File: config.mk
export PLATFORM = ihp-sg13g2
export DESIGN_NAME = hazard_ctrl
export DESIGN_NICKNAME = d
export VERILOG_FILES = /design/src/rtl/hazard_ctrl.sv
export SDC_FILE = /design/constraint.sdc
export NUM_CORES = 1
export LEC_CHECK = 0
export BUFFER_PORTS_ARGS = -buffer_cell sg13g2_buf_1
export CAP_MARGIN = 20
export CORE_UTILIZATION = 40
export DETAILED_ROUTE_END_ITERATION = 10
export GPL_TIMING_DRIVEN = 0
export PLACE_DENSITY = 0.6
export SYNTH_ARGS = -nofsm -noshare
export SYNTH_HDL_FRONTEND = slang
export SYNTH_SLANG_ARGS = --single-unit
File: constraint.sdc
create_clock -name clk -period 2.1 [get_ports clk]
set_clock_uncertainty 0.15 [all_clocks]
set_input_delay 0.42 -clock clk [delete_from_list [all_inputs] [get_ports clk]]
set_output_delay 0.42 -clock clk [all_outputs]
set_load 0.05 [all_outputs]
File: src/rtl/hazard_ctrl.sv
// -----------------------------------------------------------------------------
// hazard_ctrl
//   Hazard and sequencing controller for the five-stage pipeline. Produces
//   the load enables, flushes and bubbles for the PC and the four pipeline
//   registers, resolving load-use stalls, taken branches (resolved in MEM)
//   and multi-cycle data-memory waits. A watchdog flags memory waits that
//   are too long, and saturating counters record stall and flush cycles.
//
// Parameters
//   CNT_W    width of stall_count / flush_count
//   TIMEOUT  consecutive frozen cycles before mem_timeout sets (>= 1)
//
// Ports
//   clk, reset        rising-edge clock, synchronous active-high reset
//   id_instr          instruction held in IF/ID
//   ex_memread/ex_rd  load flag and destination register of ID/EX
//   mem_branch_taken  EX/MEM branch resolved taken
//   mem_req           EX/MEM instruction accesses data memory
//   dmem_ready        data memory completes this cycle
//   pc_write .. memwb_bubble  combinational pipeline controls
//   mem_timeout       sticky memory-wait error (registered)
//   stall_count       load-use stall cycles, saturating (registered)
//   flush_count       branch flush cycles, saturating (registered)
// -----------------------------------------------------------------------------
module hazard_ctrl #(
  parameter int CNT_W   = 32,
  parameter int TIMEOUT = 16
) (
  input  logic             clk,
  input  logic             reset,
  input  logic [31:0]      id_instr,
  input  logic             ex_memread,
  input  logic [4:0]       ex_rd,
  input  logic             mem_branch_taken,
  input  logic             mem_req,
  input  logic             dmem_ready,
  output logic             pc_write,
  output logic             ifid_write,
  output logic             ifid_flush,
  output logic             idex_write,
  output logic             idex_bubble,
  output logic             exmem_write,
  output logic             exmem_flush,
  output logic             memwb_bubble,
  output logic             mem_timeout,
  output logic [CNT_W-1:0] stall_count,
  output logic [CNT_W-1:0] flush_count
);

  localparam int WAIT_W = $clog2(TIMEOUT + 1);
  localparam logic [WAIT_W-1:0] WAIT_MAX = WAIT_W'(TIMEOUT);

  localparam logic [0:0] RUN      = 1'b0;
  localparam logic [0:0] MEM_WAIT = 1'b1;

  localparam logic [6:0] OP_LOAD   = 7'b0000011;
  localparam logic [6:0] OP_STORE  = 7'b0100011;
  localparam logic [6:0] OP_BRANCH = 7'b1100011;
  localparam logic [6:0] OP_OP     = 7'b0110011;
  localparam logic [6:0] OP_OPIMM  = 7'b0010011;

  logic [0:0]        state_q, state_d;
  logic              lu_stalled_q, lu_stalled_d;
  logic [WAIT_W-1:0] wait_cnt_q, wait_cnt_d;
  logic              mem_timeout_q, mem_timeout_d;
  logic [CNT_W-1:0]  stall_count_q, stall_count_d;
  logic [CNT_W-1:0]  flush_count_q, flush_count_d;

  logic [6:0] opcode;
  logic [4:0] rs1, rs2;
  logic       uses_rs1, uses_rs2;
  logic       lu_hazard, freeze, stall_fire, flush_fire;

  // Funct and immediate fields play no part in hazard detection.
  logic unused_instr_bits;
  assign unused_instr_bits = ^{id_instr[31:25], id_instr[14:7]};

  assign opcode = id_instr[6:0];
  assign rs1    = id_instr[19:15];
  assign rs2    = id_instr[24:20];

  always_comb begin
    // NOTE: every always_comb output gets a default first so no path leaves
    // it unassigned, which would infer a latch.
    uses_rs1 = 1'b0;
    uses_rs2 = 1'b0;
    case (opcode)
      OP_LOAD, OP_OPIMM:         uses_rs1 = 1'b1;
      OP_STORE, OP_BRANCH, OP_OP: begin
        uses_rs1 = 1'b1;
        uses_rs2 = 1'b1;
      end
      default: ;
    endcase
  end

  // x0 is hard-wired zero, so a load targeting it never creates a hazard.
  assign lu_hazard = ex_memread && (ex_rd != 5'd0) &&
                     ((uses_rs1 && (rs1 == ex_rd)) || (uses_rs2 && (rs2 == ex_rd)));
  assign freeze    = mem_req && !dmem_ready;

  // A frozen cycle defers both branch and load-use handling: the pipeline is
  // held, so the same condition is re-evaluated in the release cycle.
  assign flush_fire = !reset && !freeze && mem_branch_taken;
  assign stall_fire = !reset && !freeze && !mem_branch_taken &&
                      lu_hazard && !lu_stalled_q;

  always_comb begin
    pc_write     = 1'b1;
    ifid_write   = 1'b1;
    ifid_flush   = 1'b0;
    idex_write   = 1'b1;
    idex_bubble  = 1'b0;
    exmem_write  = 1'b1;
    exmem_flush  = 1'b0;
    memwb_bubble = 1'b0;
    if (reset) begin
      pc_write    = 1'b0;
      ifid_write  = 1'b0;
      idex_write  = 1'b0;
      exmem_write = 1'b0;
    end else if (freeze) begin
      pc_write     = 1'b0;
      ifid_write   = 1'b0;
      idex_write   = 1'b0;
      exmem_write  = 1'b0;
      memwb_bubble = 1'b1;
    end else if (flush_fire) begin
      ifid_flush  = 1'b1;
      idex_bubble = 1'b1;
      exmem_flush = 1'b1;
    end else if (stall_fire) begin
      pc_write    = 1'b0;
      ifid_write  = 1'b0;
      idex_bubble = 1'b1;
    end
  end

  always_comb begin
    state_d       = state_q;
    lu_stalled_d  = freeze ? lu_stalled_q : stall_fire;
    wait_cnt_d    = '0;
    stall_count_d = stall_count_q;
    flush_count_d = flush_count_q;

    case (state_q)
      RUN:      if (freeze)  state_d = MEM_WAIT;
      MEM_WAIT: if (!freeze) state_d = RUN;
      default:  state_d = RUN;
    endcase

    // The first frozen cycle is still in RUN and counts as one.
    if (freeze) begin
      if (state_q == RUN)          wait_cnt_d = WAIT_W'(1);
      else if (wait_cnt_q != WAIT_MAX) wait_cnt_d = wait_cnt_q + WAIT_W'(1);
      else                         wait_cnt_d = wait_cnt_q;
    end

    mem_timeout_d = mem_timeout_q || (wait_cnt_d == WAIT_MAX);

    if (stall_fire && (stall_count_q != '1)) stall_count_d = stall_count_q + CNT_W'(1);
    if (flush_fire && (flush_count_q != '1)) flush_count_d = flush_count_q + CNT_W'(1);
  end

  always_ff @(posedge clk) begin
    // NOTE: state uses non-blocking assignments so every flop samples the
    // values from before this edge, independent of statement order.
    if (reset) begin
      state_q       <= RUN;
      lu_stalled_q  <= 1'b0;
      wait_cnt_q    <= '0;
      mem_timeout_q <= 1'b0;
      stall_count_q <= '0;
      flush_count_q <= '0;
    end else begin
      state_q       <= state_d;
      lu_stalled_q  <= lu_stalled_d;
      wait_cnt_q    <= wait_cnt_d;
      mem_timeout_q <= mem_timeout_d;
      stall_count_q <= stall_count_d;
      flush_count_q <= flush_count_d;
    end
  end

  assign mem_timeout = mem_timeout_q;
  assign stall_count = stall_count_q;
  assign flush_count = flush_count_q;

endmodule

==> results.tsv, run 1 <==
stage	metric	value	unit
job	Max Cap Violations	0	
sta	pins over their fanout limit	1	
clocking	clock sink total	72	
sta	final setup margin	54.5	ps
layout	Layout area overhead	28.2	%
layout	Non-Filler Instances	654	
clocking	clk root buf	buf_4	
die	well tap count	0	
global_route	GRT Overall Usage	7.13	%
pwr	PwrDens	316	nW/µm²
clocking	CTS tree	built	
route	wire length per cell	22.4	µm
synthesis	top post-synthesis cells by area	dfrbpq_1 48%, xor2_1 6.2%, nor2_1 5.9%	
synthesis	most frequent cell after synthesis	dfrbpq_1	
synthesis	commonest cells in the netlist	72 x dfrbpq_1, 59 x nor2_1, 32 x nand3_1, 31 x xor2_1, 26 x nand2_1	
pwr	worst vdd ir	7610	µV
setup_path	Critical Path AT	1480	ps
clocking	worst skew pair latency	340	ps
sta	relative slew slack	83.6	%
synthesis	Mapped Area	7280	µm²
synthesis	Syn Area/Cell	16.7	µm²
setup_path	CP Max Fanout	8	
clocking	H-tree levels	4	
status	status	finished with violations	
route	Post-Route WL	14.6	mm
route	vias after detailed routing	3451	
global_route	initial antenna violation count	0	
sta	Worst Tran Pin Value	412	ps
die	Die Y	170	µm
sta	max-slew violations	0	
global_route	global-route wire length before repair	23.2	mm
placed_design	GP Congestion	0.577	
route	DR iter-0 viols	167	
route	via/cell ratio	5.28	
placed_design	dpl cells	616	
sta	final setup fails	0	
placed_design	IO Port Bufs	99	
setup_path	CP endpoint kind	output port	
sta	RSZ-0062 raised after global routing	yes	
sta	Hold Slack	144	ps
layout	layout cell share with drive strength beyond 1	8.72	%
die	Row Count	35	
die	Die W	170	µm
die	CORE AREA	17800	µm²
layout	register area	3530	µm²
route	DRC viols	0	
synthesis	sequential-to-total area share from yosys stat	48.4	%
global_route	largest net degree at the start of global routing	17	
clocking	Clock Pin Slew Worst Setup and Hold Paths	30	ps
synthesis	Mapped Cells	435	
layout	# fillers	1054	
min_path	Min-Delay Path Class	reg -> reg	
die	Die Area	28900	µm²
layout	n_diodes	0	
synthesis	Netlist cell types	34	
placed_design	DP HPWL	11.5	mm
setup_path	startpoint types	input pin	
status	failing checks	max-fanout violations	
placed_design	pre-CTS setup slack	-381	ps
synthesis	post-synth top area share	48.4	%
setup_path	Crit Path Category	in -> out	
global_route	Remaining Overflow, GRT	0	
synthesis	Primary FF master, synth	dfrbpq_1	
sta	min cycle time layout	2050	ps
global_route	vias in the first global route	3648	
sta	Peak Freq	0.489	GHz
clocking	TritonCTS Buffers	17	
synthesis	area leader, netlist	dfrbpq_1	
route	ANT nets after route	0	
synthesis	flops & latches, synth	72	
route	first-pass detailed-route iteration total	4	
pwr	P_leak	0.559	µW
sta	Final period util	97.4	%
layout	Multi-input gate area	3480	µm²
clocking	Max Root-Sink Buffers	2	
die	initial core utilization	41.0	%
setup_path	WP data required	1530	ps
synthesis	yosys warns	1	
layout	Final nets	691	
sta	final hold vios	0	
die	I/O pin cnt	116	
[power by group]
part	internal (µW)	switching (µW)	total (µW)
sequential	1860	1.57	1860
combinational	41.9	79.8	122
clock	585	387	973
[timing repair]
item	in CTS	in global routing
pin swaps	8	10
hold buffers	0	0
resized for setup	19	11
setup endpoints to repair	3	10
cloned	0	0
setup buffers	15	2
[logic make-up after synthesis]
| family | count (synthesis) | share of synthesized area (%) |
|---|---|---|
| AO/OA/AOI/OAI | 29 | 3.74 |
| XOR/XNOR | 55 | 11.0 |
| buffers and inverters | 43 | 5.11 |
| flip-flops | 72 | 48.4 |
| multiplexers | 7 | 1.74 |
| other | 1 | 0.0997 |
| AND/OR/NAND/NOR | 228 | 29.9 |
[metrics by stage]
stage          area (µm²)  TNS [ps]  util (%)  power [µW]
6_report             9330         0      52.5        2950
2_1_floorplan        7810         0         -        1950
3_3_place_gp         8530      -503      48.0        1980
5_1_grt              9330     -83.4      52.5        3050
3_5_place_dp         8610     -1370      48.4        1990
4_1_cts              9250         0      52.0        2980
[layer usage]
layer   part of all wire, %  track usage, %  wire length [µm]
Metal2                   53            17.3              7750
Metal3                   46            11.8              6760
Metal4                 0.85               0               125
Metal5                    0               0                 0
[final cells by class]
class,instances,share of cell area [%]
timing repair buffer,125,10.7
sequential,72,37.8
clock inverter,8,0.467
tie,72,5.60
multi-input combinational,319,37.3
inverter,14,0.816
clock buffer,17,4.20
buffer,27,3.07
[path summary, 6_finish.rpt]
check                 startpoint              end  slack [ps]  cells after the start
setup / recovery        ex_rd[1]         pc_write          50                      9
hold / removal       mem_timeout      mem_timeout         140                      2
setup reg to reg  flush_count[6]  flush_count[20]         220                      9
hold reg to reg      mem_timeout      mem_timeout         140                      2
[state kept, by name, summed over array words and instances, names as in the netlist]
register and count:
lu_stalled_q 1, mem_timeout 1, stall_count 32, flush_count 32
state_q 1, wait_cnt_q 5
[critical path, cell delays in order]
cell and delay (ps):
buf_2 80, xor2_1 110, nor4_2 160, a22oi_1 130, buf_4 130, or2_2 170
and2_2 120, buf_8 80, buf_16 70
[layout by cell type, fill, tap and decap left out, types with 7 or more instances in the layout]
cell type  synthesis  layout
buf_8              3      19
buf_2              4       9
tiehi              1      72
nor3_1             9       9
nor4_1            18       9
buf_1             18     132
xnor2_1           24      24
and3_1             8       8
and2_1            15      14
dfrbpq_1          72      71
mux2_1             7       7
a21oi_1           16      16
nand4_1           21      21
nand2_1           26      26
nor2b_1            9       9
nor2_1            59      58
inv_1             14      22
o21ai_1           10      10
nand3_1           32      32
nor4_2             4      13
xor2_1            31      31
and4_1            13      13
(Power assumes the default switching activity.)
==> run 2: changes to the inputs <==
--- a/config.mk
+++ b/config.mk
@@ -10,7 +10,7 @@
 export CORE_UTILIZATION = 40
 export DETAILED_ROUTE_END_ITERATION = 10
 export GPL_TIMING_DRIVEN = 0
-export PLACE_DENSITY = 0.6
+export PLACE_DENSITY = 0.63
 export SYNTH_ARGS = -nofsm -noshare
 export SYNTH_HDL_FRONTEND = slang
 export SYNTH_SLANG_ARGS = --single-unit
==> constraint.sdc (replaced) <==
create_clock -name clk -period 1.79 [get_ports clk]
set_clock_uncertainty 0.15 [all_clocks]
set_input_delay 0.358 -clock clk [delete_from_list [all_inputs] [get_ports clk]]
set_output_delay 0.358 -clock clk [all_outputs]
set_load 0.05 [all_outputs]
==> results.tsv, run 2 (synthesis results as in run 1) <==
stage	metric	value	unit
clocking	CTS tree	built	
die	well tap count	0	
die	CORE AREA	17800	µm²
layout	most frequent cells in the layout	129 x buf_1, 72 x tiehi, 67 x dfrbpq_1	
clocking	clock sink total	72	
placed_design	DP HPWL	11.7	mm
route	Post-Route WL	15.5	mm
die	Row Count	35	
placed_design	GP Congestion	0.499	
route	Metal3 wire len	6.78	mm
route	WL Metal2	8.26	mm
min_path	Min-Delay Path Class	in -> reg	
clocking	worst skew pair latency	340	ps
route	DR iter-0 viols	156	
setup_path	Crit Path Category	reg -> out	
sta	RSZ-0062 raised after global routing	yes	
sta	pins over their fanout limit	1	
die	Die Y	170	µm
global_route	global-route wire length before repair	24.1	mm
pwr	worst vdd ir	4680	µV
sta	final hold vios	0	
layout	layout cell share with drive strength beyond 1	11.6	%
clocking	Clock Pin Slew Worst Setup and Hold Paths	30	ps
setup_path	Critical Path AT	1400	ps
setup_path	CP endpoint kind	output port	
die	Die Area	28900	µm²
route	via/cell ratio	5.42	
sta	relative slew slack	84.2	%
layout	# fillers	1011	
route	DR WL Metal4	423	µm
route	vias after detailed routing	3581	
global_route	GRT Overall Usage	7.44	%
pwr	P_leak	0.556	µW
setup_path	slowest CP cell	dfrbpq_2	
sta	min cycle time layout	1910	ps
status	status	finished with violations	
route	top sig layer	Metal4	
clocking	H-tree levels	4	
pwr	Tot Pwr	3480	µW
job	Max Cap Violations	0	
clocking	Max Root-Sink Buffers	2	
layout	most common cell after layout, fill and taps aside	buf_1	
layout	n_diodes	0	
sta	Final period util	107	%
sta	final setup margin	-122	ps
clocking	clk root buf	buf_4	
setup_path	CP Cell Sequence	nor4_2, nand4_1, buf_4, buf_16, or2_2, and2_2, buf_8, buf_16	
route	first-pass detailed-route iteration total	6	
clocking	TritonCTS Buffers	17	
global_route	largest net degree at the start of global routing	17	
route	ANT nets after route	0	
setup_path	WP data required	1280	ps
die	initial core utilization	41.0	%
global_route	Remaining Overflow, GRT	0	
layout	Final nets	698	
layout	Layout area overhead	31.5	%
sta	max-slew violations	0	
placed_design	dpl cells	616	
global_route	initial antenna violation count	0	
status	failing checks	max-fanout violations, negative setup slack	
setup_path	startpoint types	flop	
sta	Worst Tran Pin Value	396	ps
die	Die W	170	µm
placed_design	IO Port Bufs	99	
global_route	vias in the first global route	3724	
sta	final setup fails	3	
sta	Peak Freq	0.523	GHz
route	wire length per cell	23.4	µm
pwr	PwrDens	363	nW/µm²
die	I/O pin cnt	116	
setup_path	max incr delay on CP	190	ps
setup_path	Top cell by count, worst path	buf_16	
layout	Non-Filler Instances	661	
setup_path	CP Max Fanout	3	
route	DRC viols	0	
==> run 2: layout make-up <==
class | instances | area (µm²) | area share (%)
Multi-Input combinational cell | 319 | 3530 | 36.8
Timing Repair Buffer | 131 | 1160 | 12.1
Clock inverter | 8 | 43.5 | 0.455
Sequential cell | 72 | 3540 | 36.9
Clock buffer | 17 | 392 | 4.09
Inverter | 14 | 76.2 | 0.795
Buffer | 28 | 323 | 3.37
Tie cell | 72 | 523 | 5.45
==> run 2: power by group <==
group | total, µW | internal (µW) | switching, µW
Sequential | 2180 | 2180 | 1.96
Clock | 1140 | 687 | 456
Combinational | 156 | 58.6 | 97.0
Total | 3480 | 2930 | 555
==> run 2: timing repair <==
| action | 4_1_cts | 5_1_grt |
|---|---|---|
| setup buffers | 20 | 8 |
| hold buffers | 0 | 0 |
| resized for setup | 30 | 23 |
| endpoints found under the hold margin | 0 | 0 |
| pin swaps | 13 | 12 |
| endpoints found under the setup margin | 15 | 40 |
==> run 2: path summary, 6_finish.rpt <==
check	depth (start not counted)	slack, ps	from	to
max reg2reg	14	30	lu_stalled_q	stall_count[26]
min	2	100	reset	state_q
min reg2reg	2	150	mem_timeout	mem_timeout
max	8	-120	lu_stalled_q	pc_write
==> run 2: metal layers <==
layer / track usage (%) / up-vias
Metal1: - / 1931
Metal2: 19.0 / 1586
Metal3: 11.4 / 64
Metal4: 0.221 / 0
Metal5: 0 / -
==> run 2: critical path, delay by kind of cell, from the launching register on <==
| family | cells | cell delay, ps |
|---|---|---|
| buffers and inverters | 4 | 360 |
| DFF | 1 | 190 |
| and+or+nand+nor | 4 | 530 |
==> run 2: metrics by stage <==
stage	setup slack, ps	instance area [µm²]	hold slack, ps	TNS [ps]	utilization, %
floorplan	-148	7840	117	-218	-
global placement	-356	8560	131	-2220	48.1
detailed placement	-542	8640	134	-7500	48.6
CTS	-156	9410	93.9	-420	52.9
global route	-215	9580	99.5	-807	53.9
finish	-122	9580	103	-256	53.9
==> run 3: changes to the inputs <==
--- a/config.mk
+++ b/config.mk
@@ -10,7 +10,7 @@
 export CORE_UTILIZATION = 40
 export DETAILED_ROUTE_END_ITERATION = 10
 export GPL_TIMING_DRIVEN = 0
-export PLACE_DENSITY = 0.63
+export PLACE_DENSITY = 0.6
 export SYNTH_ARGS = -nofsm -noshare
 export SYNTH_HDL_FRONTEND = slang
 export SYNTH_SLANG_ARGS = --single-unit
==> constraint.sdc (replaced) <==
create_clock -name clk -period 2 [get_ports clk]
set_clock_uncertainty 0.15 [all_clocks]
set_input_delay 0.4 -clock clk [delete_from_list [all_inputs] [get_ports clk]]
set_output_delay 0.4 -clock clk [all_outputs]
set_load 0.05 [all_outputs]
==> results.tsv, run 3 (synthesis results as in run 1) <==
stage	metric	value	unit
clocking	Max Root-Sink Buffers	2	
layout	final core occ	52.2	%
sta	Peak Freq	0.506	GHz
job	Max Cap Violations	0	
setup_path	CP Buf/Inv Count	4	
setup_path	Top cell by count, worst path	buf_8	
sta	relative slew slack	83.1	%
clocking	TritonCTS Buffers	17	
placed_design	GP Congestion	0.506	
clocking	H-tree levels	4	
global_route	GRT Overall Usage	7.34	%
route	via/cell ratio	5.35	
clocking	CTS tree	built	
sta	min cycle time layout	1980	ps
clocking	worst skew pair latency	330	ps
die	CORE AREA	17800	µm²
sta	final hold vios	0	
route	wire length per cell	23.3	µm
sta	Final period util	98.9	%
layout	Layout area overhead	27.4	%
layout	most common cell after layout, fill and taps aside	buf_1	
pwr	Net Sw Frac	15.7	%
route	Metal3 wire len	6.79	mm
setup_path	CP endpoint kind	output port	
pwr	PwrDens	335	nW/µm²
sta	Worst Tran Pin Value	423	ps
route	first-pass detailed-route iteration total	4	
sta	max-slew violations	0	
global_route	global-route wire length before repair	23.8	mm
route	Post-Route WL	15.1	mm
placed_design	placed cell areas	8640	µm²
layout	final design instance area without fill	9280	µm²
die	initial core utilization	41.0	%
die	well tap count	0	
global_route	Remaining Overflow, GRT	0	
pwr	Clk pwr share	32.7	%
route	ANT nets after route	0	
sta	final setup fails	0	
setup_path	CP Cell Sequence	buf_2, xor2_1, nor4_2, a22oi_1, buf_8, or2_1, and2_2, buf_8, buf_16	
placed_design	IO Port Bufs	99	
route	WL Metal2	8.09	mm
pwr	P_leak	0.565	µW
layout	layout cell share with drive strength beyond 1	8.19	%
setup_path	WP data required	1450	ps
sta	RSZ-0062 raised after global routing	yes	
die	I/O pin cnt	116	
clocking	clk root buf	buf_4	
setup_path	Critical Path AT	1430	ps
global_route	initial antenna violation count	0	
layout	most frequent cells in the layout	123 x buf_1, 72 x tiehi, 71 x dfrbpq_1	
pwr	Psw	487	µW
global_route	vias in the first global route	3543	
setup_path	CP Max Fanout	4	
status	status	finished with violations	
clocking	Clock Pin Slew Worst Setup and Hold Paths	30	ps
layout	n_diodes	0	
route	DR WL Metal4	187	µm
pwr	Seq pwr share	62.9	%
route	vias after detailed routing	3460	
setup_path	Crit Path Category	in -> out	
layout	Final nets	684	
sta	pins over their fanout limit	1	
clocking	clock sink total	72	
route	DRC viols	0	
setup_path	startpoint types	input pin	
status	failing checks	max-fanout violations	
placed_design	DP HPWL	11.9	mm
route	DR iter-0 viols	136	
die	Die Y	170	µm
die	Row Count	35	
pwr	Logic pwr share	4.4	%
setup_path	Worst path top cell family by delay	simple AND/OR/NAND/NOR gates	
setup_path	slowest CP cell	nor4_2	
pwr	worst vdd ir	4920	µV
min_path	Min-Delay Path Class	reg -> reg	
pwr	Pint	2620	µW
setup_path	max incr delay on CP	170	ps
global_route	largest net degree at the start of global routing	17	
clocking	CTS hold repair buffers	0	
die	Die W	170	µm
die	Die Area	28900	µm²
[run 3: final timing paths]
check / from / to / slack (ps) / depth (start not counted)
min reg2reg: mem_timeout / mem_timeout / 140 / 2
max reg2reg: flush_count[3] / flush_count[20] / 200 / 8
min: mem_timeout / mem_timeout / 140 / 2
max: ex_rd[2] / pc_write / 20 / 9
[run 3: worst register-to-register path, stage by stage (launching register included)]
cell and delay [ps]:
dfrbpq_1 230, and4_1 220, nand4_1 240, nor2_1 180, buf_2 130, buf_1 160, nand4_1 170, xor2_1 130
nor2_1 60
[run 3: power by group through the flow]
stage / logic [µW] / registers [µW] / clock network [µW]
detailed placement: 116 / 1970 / 0
floorplan: 71.8 / 1980 / 0
global placement: 110 / 1970 / 0
finish: 136 / 1950 / 1010
CTS: 133 / 1950 / 1040
global route: 149 / 1950 / 1110
[run 3: area by class of cell]
cell class / instances / area [µm²]
tie cells: 72 / 523
repair buffers: 117 / 991
inverters: 14 / 76.2
clock buffers: 17 / 392
clock inverters: 8 / 43.5
fillers: 1055 / 8510
flip-flops and latches: 72 / 3530
plain buffers: 28 / 303
multi-input cells: 319 / 3420
[run 3: what timing repair did]
item | 4_1_cts | 5_1_grt
gates cloned | 0 | 0
setup buffers | 3 | 5
pin swaps | 8 | 6
endpoints found under the setup margin | 3 | 9
gates resized for setup | 22 | 4
[run 3: per-stage QoR]
| stage | TNS [ps] | total power [µW] | hold WS [ps] | worst slack [ps] | cells |
|---|---|---|---|---|---|
| 5_1_grt | -108 | 3210 | 157 | -64.8 | 647 |
| 3_5_place_dp | -3220 | 2090 | 133 | -413 | 616 |
| 2_1_floorplan | -21.7 | 2050 | 117 | -21.7 | 506 |
| 6_report | 0 | 3100 | 143 | 21.9 | 647 |
| 4_1_cts | -72.1 | 3130 | 142 | -45.4 | 644 |
| 3_3_place_gp | -410 | 2080 | 128 | -198 | 605 |
[run 3: routing by layer]
metal | vias to the layer above | GRT usage [%] | share of wire (%)
Metal1 | 1901 | - | -
Metal4 | 0 | 0 | 1.2
Metal5 | - | 0 | 0
Metal3 | 47 | 11.7 | 45
Metal2 | 1512 | 18.4 | 54
